### src/rtl/design_4x4_pkg.sv
// Shared constants and types for the 4x4 mesh model with two AXI4-Lite master adapters.
// Network latency is derived from the hop count, so it cannot be set independently.
package design_4x4_pkg;

  localparam int HOP_LAT = 2;
  localparam int HOPS    = 3;
  localparam int NET_LAT = HOPS * HOP_LAT;
  localparam int CNT_W   = $clog2(NET_LAT);

  localparam logic [31:0] MEM_A_BASE = 32'h7000_0000;
  localparam logic [31:0] MEM_B_BASE = 32'hF000_0000;
  localparam int          SEL_BIT    = 31;

  localparam logic [1:0] RESP_OKAY = 2'b00;

  typedef enum logic [2:0] {
    IDLE,
    REQ,
    ACCESS,
    RSP,
    RESP_HOLD
  } mna_state_t;

  // One-cycle memory access request from an adapter to the arbiter.
  typedef struct packed {
    logic        req;
    logic        sel;
    logic [3:0]  idx;
    logic        we;
    logic [31:0] wdata;
    logic [3:0]  wstrb;
  } mem_req_t;

endpackage

### src/rtl/design_4x4_mna.sv
// AXI4-Lite slave front end of one master network adapter.
// It accepts one transaction, waits out the mesh latency both ways, and holds the response.
import design_4x4_pkg::*;

module mna_port (
  input  logic        clk,
  input  logic        rst,
  input  logic [31:0] awaddr,
  input  logic [2:0]  awprot,
  input  logic        awvalid,
  output logic        awready,
  input  logic [31:0] wdata,
  input  logic [3:0]  wstrb,
  input  logic        wvalid,
  output logic        wready,
  output logic [1:0]  bresp,
  output logic        bvalid,
  input  logic        bready,
  input  logic [31:0] araddr,
  input  logic [2:0]  arprot,
  input  logic        arvalid,
  output logic        arready,
  output logic [31:0] rdata,
  output logic [1:0]  rresp,
  output logic        rvalid,
  input  logic        rready,
  output mem_req_t    mem_req,
  input  logic        mem_gnt,
  input  logic [31:0] mem_rdata
);

  mna_state_t       state_q, state_d;
  logic [CNT_W-1:0] cnt_q, cnt_d;
  logic             is_write_q, is_write_d;
  logic             sel_q, sel_d;
  logic [3:0]       idx_q, idx_d;
  logic [31:0]      wdata_q, wdata_d;
  logic [3:0]       wstrb_q, wstrb_d;
  logic [31:0]      rdata_q, rdata_d;
  logic             wr_pending;
  logic             unused_bits;

  // Only the memory select bit and word index matter; the rest of the address and prot are ignored.
  assign unused_bits = ^{awaddr[30:6], awaddr[1:0], awprot,
                         araddr[30:6], araddr[1:0], arprot};

  assign wr_pending = awvalid && wvalid;

  always_ff @(posedge clk) begin
    if (rst) begin
      state_q    <= IDLE;
      cnt_q      <= '0;
      is_write_q <= 1'b0;
      sel_q      <= 1'b0;
      idx_q      <= '0;
      wdata_q    <= '0;
      wstrb_q    <= '0;
      rdata_q    <= '0;
    end else begin
      state_q    <= state_d;
      cnt_q      <= cnt_d;
      is_write_q <= is_write_d;
      sel_q      <= sel_d;
      idx_q      <= idx_d;
      wdata_q    <= wdata_d;
      wstrb_q    <= wstrb_d;
      rdata_q    <= rdata_d;
    end
  end

  always_comb begin
    state_d    = state_q;
    cnt_d      = cnt_q;
    is_write_d = is_write_q;
    sel_d      = sel_q;
    idx_d      = idx_q;
    wdata_d    = wdata_q;
    wstrb_d    = wstrb_q;
    rdata_d    = rdata_q;
    case (state_q)
      IDLE: begin
        if (wr_pending) begin
          is_write_d = 1'b1;
          sel_d      = (awaddr[SEL_BIT] == MEM_B_BASE[SEL_BIT]);
          idx_d      = awaddr[5:2];
          wdata_d    = wdata;
          wstrb_d    = wstrb;
          cnt_d      = '0;
          state_d    = REQ;
        end else if (arvalid) begin
          is_write_d = 1'b0;
          sel_d      = (araddr[SEL_BIT] == MEM_B_BASE[SEL_BIT]);
          idx_d      = araddr[5:2];
          cnt_d      = '0;
          state_d    = REQ;
        end
      end
      REQ: begin
        if (cnt_q == CNT_W'(NET_LAT - 1)) begin
          cnt_d   = '0;
          state_d = ACCESS;
        end else begin
          cnt_d = cnt_q + CNT_W'(1);
        end
      end
      ACCESS: begin
        if (mem_gnt) begin
          if (!is_write_q) begin
            rdata_d = mem_rdata;
          end
          cnt_d   = '0;
          state_d = RSP;
        end
      end
      RSP: begin
        if (cnt_q == CNT_W'(NET_LAT - 1)) begin
          cnt_d   = '0;
          state_d = RESP_HOLD;
        end else begin
          cnt_d = cnt_q + CNT_W'(1);
        end
      end
      RESP_HOLD: begin
        if (is_write_q ? bready : rready) begin
          state_d = IDLE;
        end
      end
      default: state_d = IDLE;
    endcase
  end

  always_comb begin
    awready       = (state_q == IDLE) && wr_pending;
    wready        = (state_q == IDLE) && wr_pending;
    arready       = (state_q == IDLE) && arvalid && !wr_pending;
    bvalid        = (state_q == RESP_HOLD) && is_write_q;
    rvalid        = (state_q == RESP_HOLD) && !is_write_q;
    bresp         = RESP_OKAY;
    rresp         = RESP_OKAY;
    rdata         = rdata_q;
    mem_req.req   = (state_q == ACCESS);
    mem_req.sel   = sel_q;
    mem_req.idx   = idx_q;
    mem_req.we    = is_write_q;
    mem_req.wdata = wdata_q;
    mem_req.wstrb = wstrb_q;
  end

endmodule

### src/rtl/design_4x4.sv
// Top of the 4x4 mesh model: two adapters, two 16-word memories and a fixed-priority arbiter.
// Index 0 of the memory array is MEM_A (addr[31]=0), index 1 is MEM_B.
import design_4x4_pkg::*;

module design_4x4 (
  input  logic        clk_0,
  input  logic        rst_0,
  input  logic [31:0] s0_awaddr,
  input  logic [2:0]  s0_awprot,
  input  logic        s0_awvalid,
  output logic        s0_awready,
  input  logic [31:0] s0_wdata,
  input  logic [3:0]  s0_wstrb,
  input  logic        s0_wvalid,
  output logic        s0_wready,
  output logic [1:0]  s0_bresp,
  output logic        s0_bvalid,
  input  logic        s0_bready,
  input  logic [31:0] s0_araddr,
  input  logic [2:0]  s0_arprot,
  input  logic        s0_arvalid,
  output logic        s0_arready,
  output logic [31:0] s0_rdata,
  output logic [1:0]  s0_rresp,
  output logic        s0_rvalid,
  input  logic        s0_rready,
  input  logic [31:0] s1_awaddr,
  input  logic [2:0]  s1_awprot,
  input  logic        s1_awvalid,
  output logic        s1_awready,
  input  logic [31:0] s1_wdata,
  input  logic [3:0]  s1_wstrb,
  input  logic        s1_wvalid,
  output logic        s1_wready,
  output logic [1:0]  s1_bresp,
  output logic        s1_bvalid,
  input  logic        s1_bready,
  input  logic [31:0] s1_araddr,
  input  logic [2:0]  s1_arprot,
  input  logic        s1_arvalid,
  output logic        s1_arready,
  output logic [31:0] s1_rdata,
  output logic [1:0]  s1_rresp,
  output logic        s1_rvalid,
  input  logic        s1_rready
);

  logic [1:0][15:0][31:0] mem_q, mem_d;
  mem_req_t               req_0, req_1;
  logic                   gnt_0, gnt_1;
  logic [31:0]            rdata_0, rdata_1;

  mna_port u_mna_0 (
    .clk(clk_0), .rst(rst_0),
    .awaddr(s0_awaddr), .awprot(s0_awprot), .awvalid(s0_awvalid), .awready(s0_awready),
    .wdata(s0_wdata), .wstrb(s0_wstrb), .wvalid(s0_wvalid), .wready(s0_wready),
    .bresp(s0_bresp), .bvalid(s0_bvalid), .bready(s0_bready),
    .araddr(s0_araddr), .arprot(s0_arprot), .arvalid(s0_arvalid), .arready(s0_arready),
    .rdata(s0_rdata), .rresp(s0_rresp), .rvalid(s0_rvalid), .rready(s0_rready),
    .mem_req(req_0), .mem_gnt(gnt_0), .mem_rdata(rdata_0)
  );

  mna_port u_mna_1 (
    .clk(clk_0), .rst(rst_0),
    .awaddr(s1_awaddr), .awprot(s1_awprot), .awvalid(s1_awvalid), .awready(s1_awready),
    .wdata(s1_wdata), .wstrb(s1_wstrb), .wvalid(s1_wvalid), .wready(s1_wready),
    .bresp(s1_bresp), .bvalid(s1_bvalid), .bready(s1_bready),
    .araddr(s1_araddr), .arprot(s1_arprot), .arvalid(s1_arvalid), .arready(s1_arready),
    .rdata(s1_rdata), .rresp(s1_rresp), .rvalid(s1_rvalid), .rready(s1_rready),
    .mem_req(req_1), .mem_gnt(gnt_1), .mem_rdata(rdata_1)
  );

  // MNA_0 wins a same-memory collision; MNA_1 simply retries from ACCESS next cycle.
  always_comb begin
    gnt_0 = req_0.req;
    gnt_1 = req_1.req && !(req_0.req && (req_0.sel == req_1.sel));
  end

  // Reads see the pre-edge contents, so a read never observes a same-cycle write.
  assign rdata_0 = mem_q[req_0.sel][req_0.idx];
  assign rdata_1 = mem_q[req_1.sel][req_1.idx];

  always_comb begin
    mem_d = mem_q;
    if (gnt_0 && req_0.we) begin
      for (int b = 0; b < 4; b++) begin
        if (req_0.wstrb[b]) begin
          mem_d[req_0.sel][req_0.idx][8*b +: 8] = req_0.wdata[8*b +: 8];
        end
      end
    end
    if (gnt_1 && req_1.we) begin
      for (int b = 0; b < 4; b++) begin
        if (req_1.wstrb[b]) begin
          mem_d[req_1.sel][req_1.idx][8*b +: 8] = req_1.wdata[8*b +: 8];
        end
      end
    end
  end

  always_ff @(posedge clk_0) begin
    if (rst_0) begin
      mem_q <= '0;
    end else begin
      mem_q <= mem_d;
    end
  end

endmodule

### config.mk
export PLATFORM = asap7
export DESIGN_NAME = design_4x4
export DESIGN_NICKNAME = d
export VERILOG_FILES = /design/src/rtl/design_4x4_pkg.sv /design/src/rtl/design_4x4_mna.sv /design/src/rtl/design_4x4.sv
export SDC_FILE = /design/constraint.sdc
export NUM_CORES = 2
export LEC_CHECK = 0
export ABC_CLOCK_PERIOD_IN_PS = 353
export BUFFER_PORTS_ARGS = -buffer_cell BUFx4_ASAP7_75t_R
export CAP_MARGIN = 25
export CORE_ASPECT_RATIO = 1.5
export CORE_MARGIN = 2.5
export CORE_UTILIZATION = 63
export CORNER = BC
export CTS_CLUSTER_SIZE = 25
export DETAILED_ROUTE_END_ITERATION = 16
export PLACE_DENSITY = 0.83
export SLEW_MARGIN = 20
export SYNTH_ARGS = -nofsm -noshare
export SYNTH_HDL_FRONTEND = slang
export SYNTH_SLANG_ARGS = --single-unit
### constraint.sdc
# times in ps, capacitances in fF
create_clock -name clk_0 -period 353 [get_ports clk_0]
set_clock_uncertainty 10 [all_clocks]
set_input_delay 35.3 -clock clk_0 [delete_from_list [all_inputs] [get_ports clk_0]]
set_output_delay 35.3 -clock clk_0 [all_outputs]
set_load 10 [all_outputs]
; ---- Yosys cells after proc, flatten, opt, wreduce, memory -nomap -nowiden
; Index checks and enable logic that the tools add are counted.
[word_totals]
ff_bits = 1184
elab_cells = 223
[op_classes]
n_addsub = 2
order_cmp = 8
eq_ne = 20
n_mux = 100
bitwise_logic = 2
reduce_logical = 43
[ops]
columns = operator, count
row1 = 1024-bit 2-to-1 mux, 16
row2 = 1024-bit bitwise mux, 8
row3 = 512-bit 2-to-1 mux, 12
row4 = 512-bit demux with 1-bit select, 8
row5 = 32-bit demux with 4-bit select, 8
row6 = 32-bit binary-select mux with 4-bit select, 2
row7 = 32-bit 2-to-1 mux, 4
row8 = 3-bit 2-to-1 mux, 18
row9 = 24-bit 2-to-1 mux, 2
row10 = 16-bit 2-to-1 mux, 2
row11 = 3-bit case mux with 5 select lines, 2
row12 = 1-bit logical AND, 20
row13 = 3-bit case mux with 3 select lines, 2
row14 = 4-bit 2-to-1 mux, 4
row15 = 8-bit 2-to-1 mux, 2
row16 = 2-bit by 1-bit inequality test with 1-bit output (second input constant), 7
row17 = 3-bit by 2-bit equality test with 1-bit output (second input constant), 4
row18 = 3-bit equality test (second input constant), 4
row19 = 2-bit AND reduction, 6
row20 = 4-bit by 5-bit < comparator with 1-bit output (second input constant), 2
row21 = 1-bit 2-to-1 mux, 10
row22 = 4-bit by 1-bit greater-or-equal comparator with 1-bit output (second input constant), 2
row23 = 3-bit by 1-bit adder with 3-bit output (second input constant), 2
row24 = 3-bit by 1-bit equality test with 1-bit output (second input constant), 2
row25 = 13 further kinds, 26

; ---- Longest topological paths before layout
[logic_depth]
depth_word = 30
mapped_depth = 11
mapped_depth_nobuf = 6

; ---- Modules after synthesis
; A second synthesis with hierarchy kept.
[hier_totals]
hier_cells = 10130
hier_area_um2 = 1199.395
[modules_own_cells]
columns = mod, n_inst, cells_per_inst, area_per_inst_um2, seq_area_each_um2
row1 = design_4x4, 1, 9348, 1097.772, 298.598
row2 = mna_port, 2, 391, 50.811, 23.328

; ---- Least setup slack after synthesis
; No wires, ideal clock.
[synth_path]
path_kind = register to output
start = register u_mna_1.state_q[2]
end = output port s1_wready
t_arrival_ps = 230.4
required_ps = 307.7
slack_ps = 77.3
path_stages_with_launch = 8
path_buffers = 4
cell_sequence = DFFHQNx1 -> BUFx2 -> AND3x1 -> NAND2x1 -> BUFx2 -> BUFx2 -> INVx1 -> BUFx2
[synth_between]
elab_chain_len = 2
[synth_lines]
columns = element, line
row1 = start: declaration, design_4x4_mna.sv:32  ; mna_state_t state_q, state_d;
row2 = start signal: assignment, design_4x4_mna.sv:60  ; state_q <= state_d;
row3 = 3-bit logical NOT, n/a
row4 = 1-bit logical AND, n/a
row5 = end: declaration, design_4x4.sv:34  ; output logic s1_wready,
; No other way between the ends.

; ---- Final worst setup path
[layout_path]
start = register u_mna_1.sel_q
end = register u_mna_1.rdata_q[8] (netlist: u_mna_1.rdata[8])
[layout_between]
elab_chain_len = 5
[layout_lines]
columns = element, line
row1 = start: declaration, design_4x4_mna.sv:35  ; logic sel_q, sel_d;
row2 = start signal: assignment, design_4x4_mna.sv:63  ; sel_q <= sel_d;
row3 = "parallel branches: the longest is 5 deep, another holds 512-bit 2-to-1 mux", n/a
row4 = end signal: assignment, design_4x4_mna.sv:67  ; rdata_q <= rdata_d;
row5 = end: declaration, design_4x4_mna.sv:39  ; logic [31:0] rdata_q, rdata_d;
; Several ways; the timed one is not identified. The select of a mux whose other input is x is not followed.
; A chain may end at the register's enable or synchronous reset.

==> run summary <==
================================================================================
Synthesis-stage register bit count                                          1184
Most instantiated library cell after synthesis                           OA211x2
Share of the cycle needed by the critical path after routing                106%
Share of the core filled with cells in the final layout                    65.3%
Crit Path Category                                                  register to register
Proportion of synthesized chip area in sequential cells                    28.3%
Wire length per cell after detailed routing                              3.65 µm
Share of the synthesized netlist area taken by xor and xnor gates        0.0143%
Net count, final                                                           10400
Effective utilization at floorplan                                         63.6%
Cell type with the highest aggregate area in the netlist                DFFHQNx1
Vias in the first global route                                             89600
Hold_sp                                                             s1_wdata[14]
Number of clock sinks seen by CTS                                           1184
Biggest cell delay along the critical path                                 61 ps
Share of the synthesized area in the top cell type                         28.3%
Lkg Pwr                                                                   930 nW
Async set-or-reset flop fraction in the synthesized netlist                   0%
M2 routing resource usage after global routing                             35.1%
Path class of the lowest-slack min-delay path                       input port to register
Endpoint of the worst-slack reg-to-reg timing path                  u_mna_1.rdata[8]
Compound-gate portion of the synthesized area                              32.3%
Area contributors post-synth                                        DFFHQNx1 28%, OA211x2 18%, NAND2x1 13%, OA21x2 6.2%, NOR2x1 5.7%
Pin count of the biggest net entering global routing                          98
Final GP Congestion                                                        0.652
Clock slew at reported path FFs                                            22 ps
DR vias                                                                   103000
Clock tree buffer depth                                                        3
Max-cap violation count                                                        0
Count of nets left with antenna violations after detail routing                0
Critical Path Fanout Max                                                      96
Transition at the pin with the smallest max-transition slack              346 ps
M3 Resource Use GR                                                         38.4%
CTS H-Tree Depth                                                               2
Placed instance count                                                      10200
Reg2reg start                                                       u_mna_1.sel_q
Final hold slack                                                         12.9 ps
Final hold violation count                                                     0
Data arrival time of the critical path                                    440 ps
DRC errors left                                                                0
CP Cell Sequence                                                    BUFx6f > BUFx6f > OA211x2 > OR4x1 > AO222x2 > OA211x2
Cells after Synth                                                          10400
Violation count after the first detailed-route iteration                    4091
Headroom to the max-slew limit                                            -8.18%
Accumulated negative setup slack                                         -144 ps
Std-Cell Rows                                                                198
Highest attainable clock frequency                                      2670 MHz
Core Area                                                            0.00192 mm²
Number of slew-limit violations in the final report                           21
Worst r2r path cells                                                           6
Global Route Usage Sum                                                     18.3%
Overall die area                                                     0.00241 mm²
Via-per-instance ratio                                                      9.66
Worst setup startpoint                                              u_mna_1.sel_q
Grt ovf                                                                        0
Required @ worst endpoint                                                 419 ps
CTS tree                                                                   built
Root buffer cell                                                         BUFx16f
Adder and majority cell fraction of the synthesized area                      0%
Ys Warns                                                                       1
Kind of start point of the critical path                                register
Worst Setup End Kind                                                    register
M4 routing resource usage after global routing                             6.88%
Shortest period the worst path allows                                     374 ps
Total wire length after detailed routing                                39000 µm
Top post-synthesis cells by count                                   1905 x OA211x2, 1751 x NAND2x1, 1184 x DFFHQNx1, 937 x BUFx2, 798 x NOR2x1
Area growth from synthesis to final layout                                 2.70%
Final setup vio count                                                         31
Non-Filler Instances                                                       10700
Worst setup slack for register-to-register paths                          -21 ps
DP Wirelength                                                           26100 µm
Fraction of final layout cells with drive strength greater than 1          43.5%
Maximum resistive drop on vdd                                            6.82 mV
Die width                                                                40.9 µm
Violations in the final reports                                     max-slew violations, negative setup slack
Main combinational cell family by area after synthesis              compound AO/OA/AOI/OAI gates
Routing layer with the top usage in global route                              M3
Worst path slowest cell                                                  OA211x2
Post-synthesis instance area                                         0.00122 mm²
Sum of internal, switching and leakage power                             12.1 mW
Final antenna diode count                                                      0
Run status                                                          finished with violations
Number of buffer cells added on primary ports                                177
Power density over the cells                                         9660 mW/mm²
CTS Buf Count                                                                 58
Vertical extent of the die                                               58.9 µm
Setup ws final                                                          -21.1 ps
Capture point of the worst path                                     u_mna_1.rdata[8]
Worst-skew pair later-pin latency                                          85 ps
Count of boundary I/O pins                                                   306
Unique cell type count in the Yosys netlist                                   34
Pre-Repair DR Iteration Count                                                  5
Commonest register cell after synthesis                                 DFFHQNx1
Post-Synthesis Mean Instance Area                                      0.118 µm²
Simple-Gate Fraction of Synth Area                                         29.1%
Global-route wire length before repair                                  54700 µm
Unrepaired setup endpoints after global routing                               no
================================================================================
==> sequential cells by signal, indices dropped and copies added, names as in the netlist <==
register	cells
u_mna_1.state_q	3
u_mna_0.idx_q	4
u_mna_1.cnt_q	3
u_mna_0.state_q	3
u_mna_1.is_write_q	1
u_mna_1.idx_q	4
u_mna_0.wstrb_q	4
u_mna_1.sel_q	1
u_mna_0.cnt_q	3
u_mna_0.wdata_q	32
u_mna_0.is_write_q	1
u_mna_1.rdata	32
u_mna_0.rdata	32
u_mna_1.wstrb_q	4
mem_q	1024
u_mna_0.sel_q	1
u_mna_1.wdata_q	32
==> cell usage in the layout (no fill, tap or decap), types with 7 or more instances in the layout <==
cell / synthesis / final
OR2x2: 294 / 294
NAND2x1: 1751 / 1742
BUFx24: 0 / 58
DFFHQNx1: 1184 / 1182
OA21x2: 743 / 743
OR3x1: 294 / 293
AND4x1: 22 / 22
BUFx2: 937 / 321
OR4x2: 9 / 14
NAND2x2: 87 / 96
BUFx3: 122 / 300
BUFx12: 0 / 7
NOR2x1: 798 / 797
AND3x1: 66 / 65
AO21x1: 87 / 87
AO221x1: 292 / 292
TIELOx1: 1 / 8
OA211x2: 1905 / 1905
AND2x2: 303 / 303
AOI21x1: 294 / 294
INVx1: 678 / 676
INVx3: 0 / 13
AO222x2: 63 / 63
OR4x1: 290 / 285
BUFx6f: 93 / 89
BUFx4: 0 / 176
BUFx4f: 8 / 10
==> worst min path at each step <==
stage	end	slack, ps	cells past startpoint
2_1_floorplan	u_mna_1.is_write_q	35	2
3_3_place_gp	u_mna_1.cnt_q[2]	38	3
3_5_place_dp	u_mna_1.cnt_q[2]	39	3
4_1_cts	u_mna_0.idx_q[3]	0.3	6
5_1_grt	u_mna_1.wdata_q[14]	10	6
6_report	u_mna_1.wdata_q[14]	13	6
==> worst max-delay path: cells and delay by family, from the launching register on <==
family	cells	cell delay [ps]
compound gates	3	117
buf+inv	2	59
flops	1	53
simple gates	1	31
==> kinds of logic after synthesis <==
family	count (synthesis)
buffers and inverters	1849
xor gates and xnor gates	1
AOI/OAI and AO/OA	3389
other	1
DFF	1184
and+or+nand+nor	3927
==> report_power, final <==
group          internal, mW  leakage [nW]  switching (mW)
Combinational         0.945           704            1.51
Clock                  2.55          31.5            1.93
Sequential             5.08           195          0.0752
Total                  8.57           930            3.52
==> layout make-up <==
type,instances,area (µm²)
tie,8,0.350
sequential,1184,345
inverter,683,30.0
clock buffer,85,29.8
clock inverter,18,1.55
multi-input combinational,7317,750
fill,9532,665
tap,496,14.5
timing repair buffer,883,81.1
==> repair_timing <==
item	CTS	global route
gates resized for setup	0	14
endpoints found under the setup margin	0	116
hold buffers	314	1
endpoints found under the hold margin	229	1
setup buffers	0	10
==> metal layers <==
metal / vias up / wire (µm)
M5: 59 / 2990
M3: 11300 / 19100
M2: 54100 / 9880
M7: - / 105
M6: 25 / 50
M4: 1699 / 6890
M1: 35900 / -
==> per-stage QoR <==
stage / setup WS (ps) / instance area [µm²]
2_1_floorplan: 77.3 / 1220
3_3_place_gp: 7.81 / 1200
3_5_place_dp: 5.55 / 1200
4_1_cts: 2.87 / 1250
5_1_grt: 0.299 / 1250
6_report: -21.1 / 1250
Note: power is estimated with default switching activity, not from simulation.
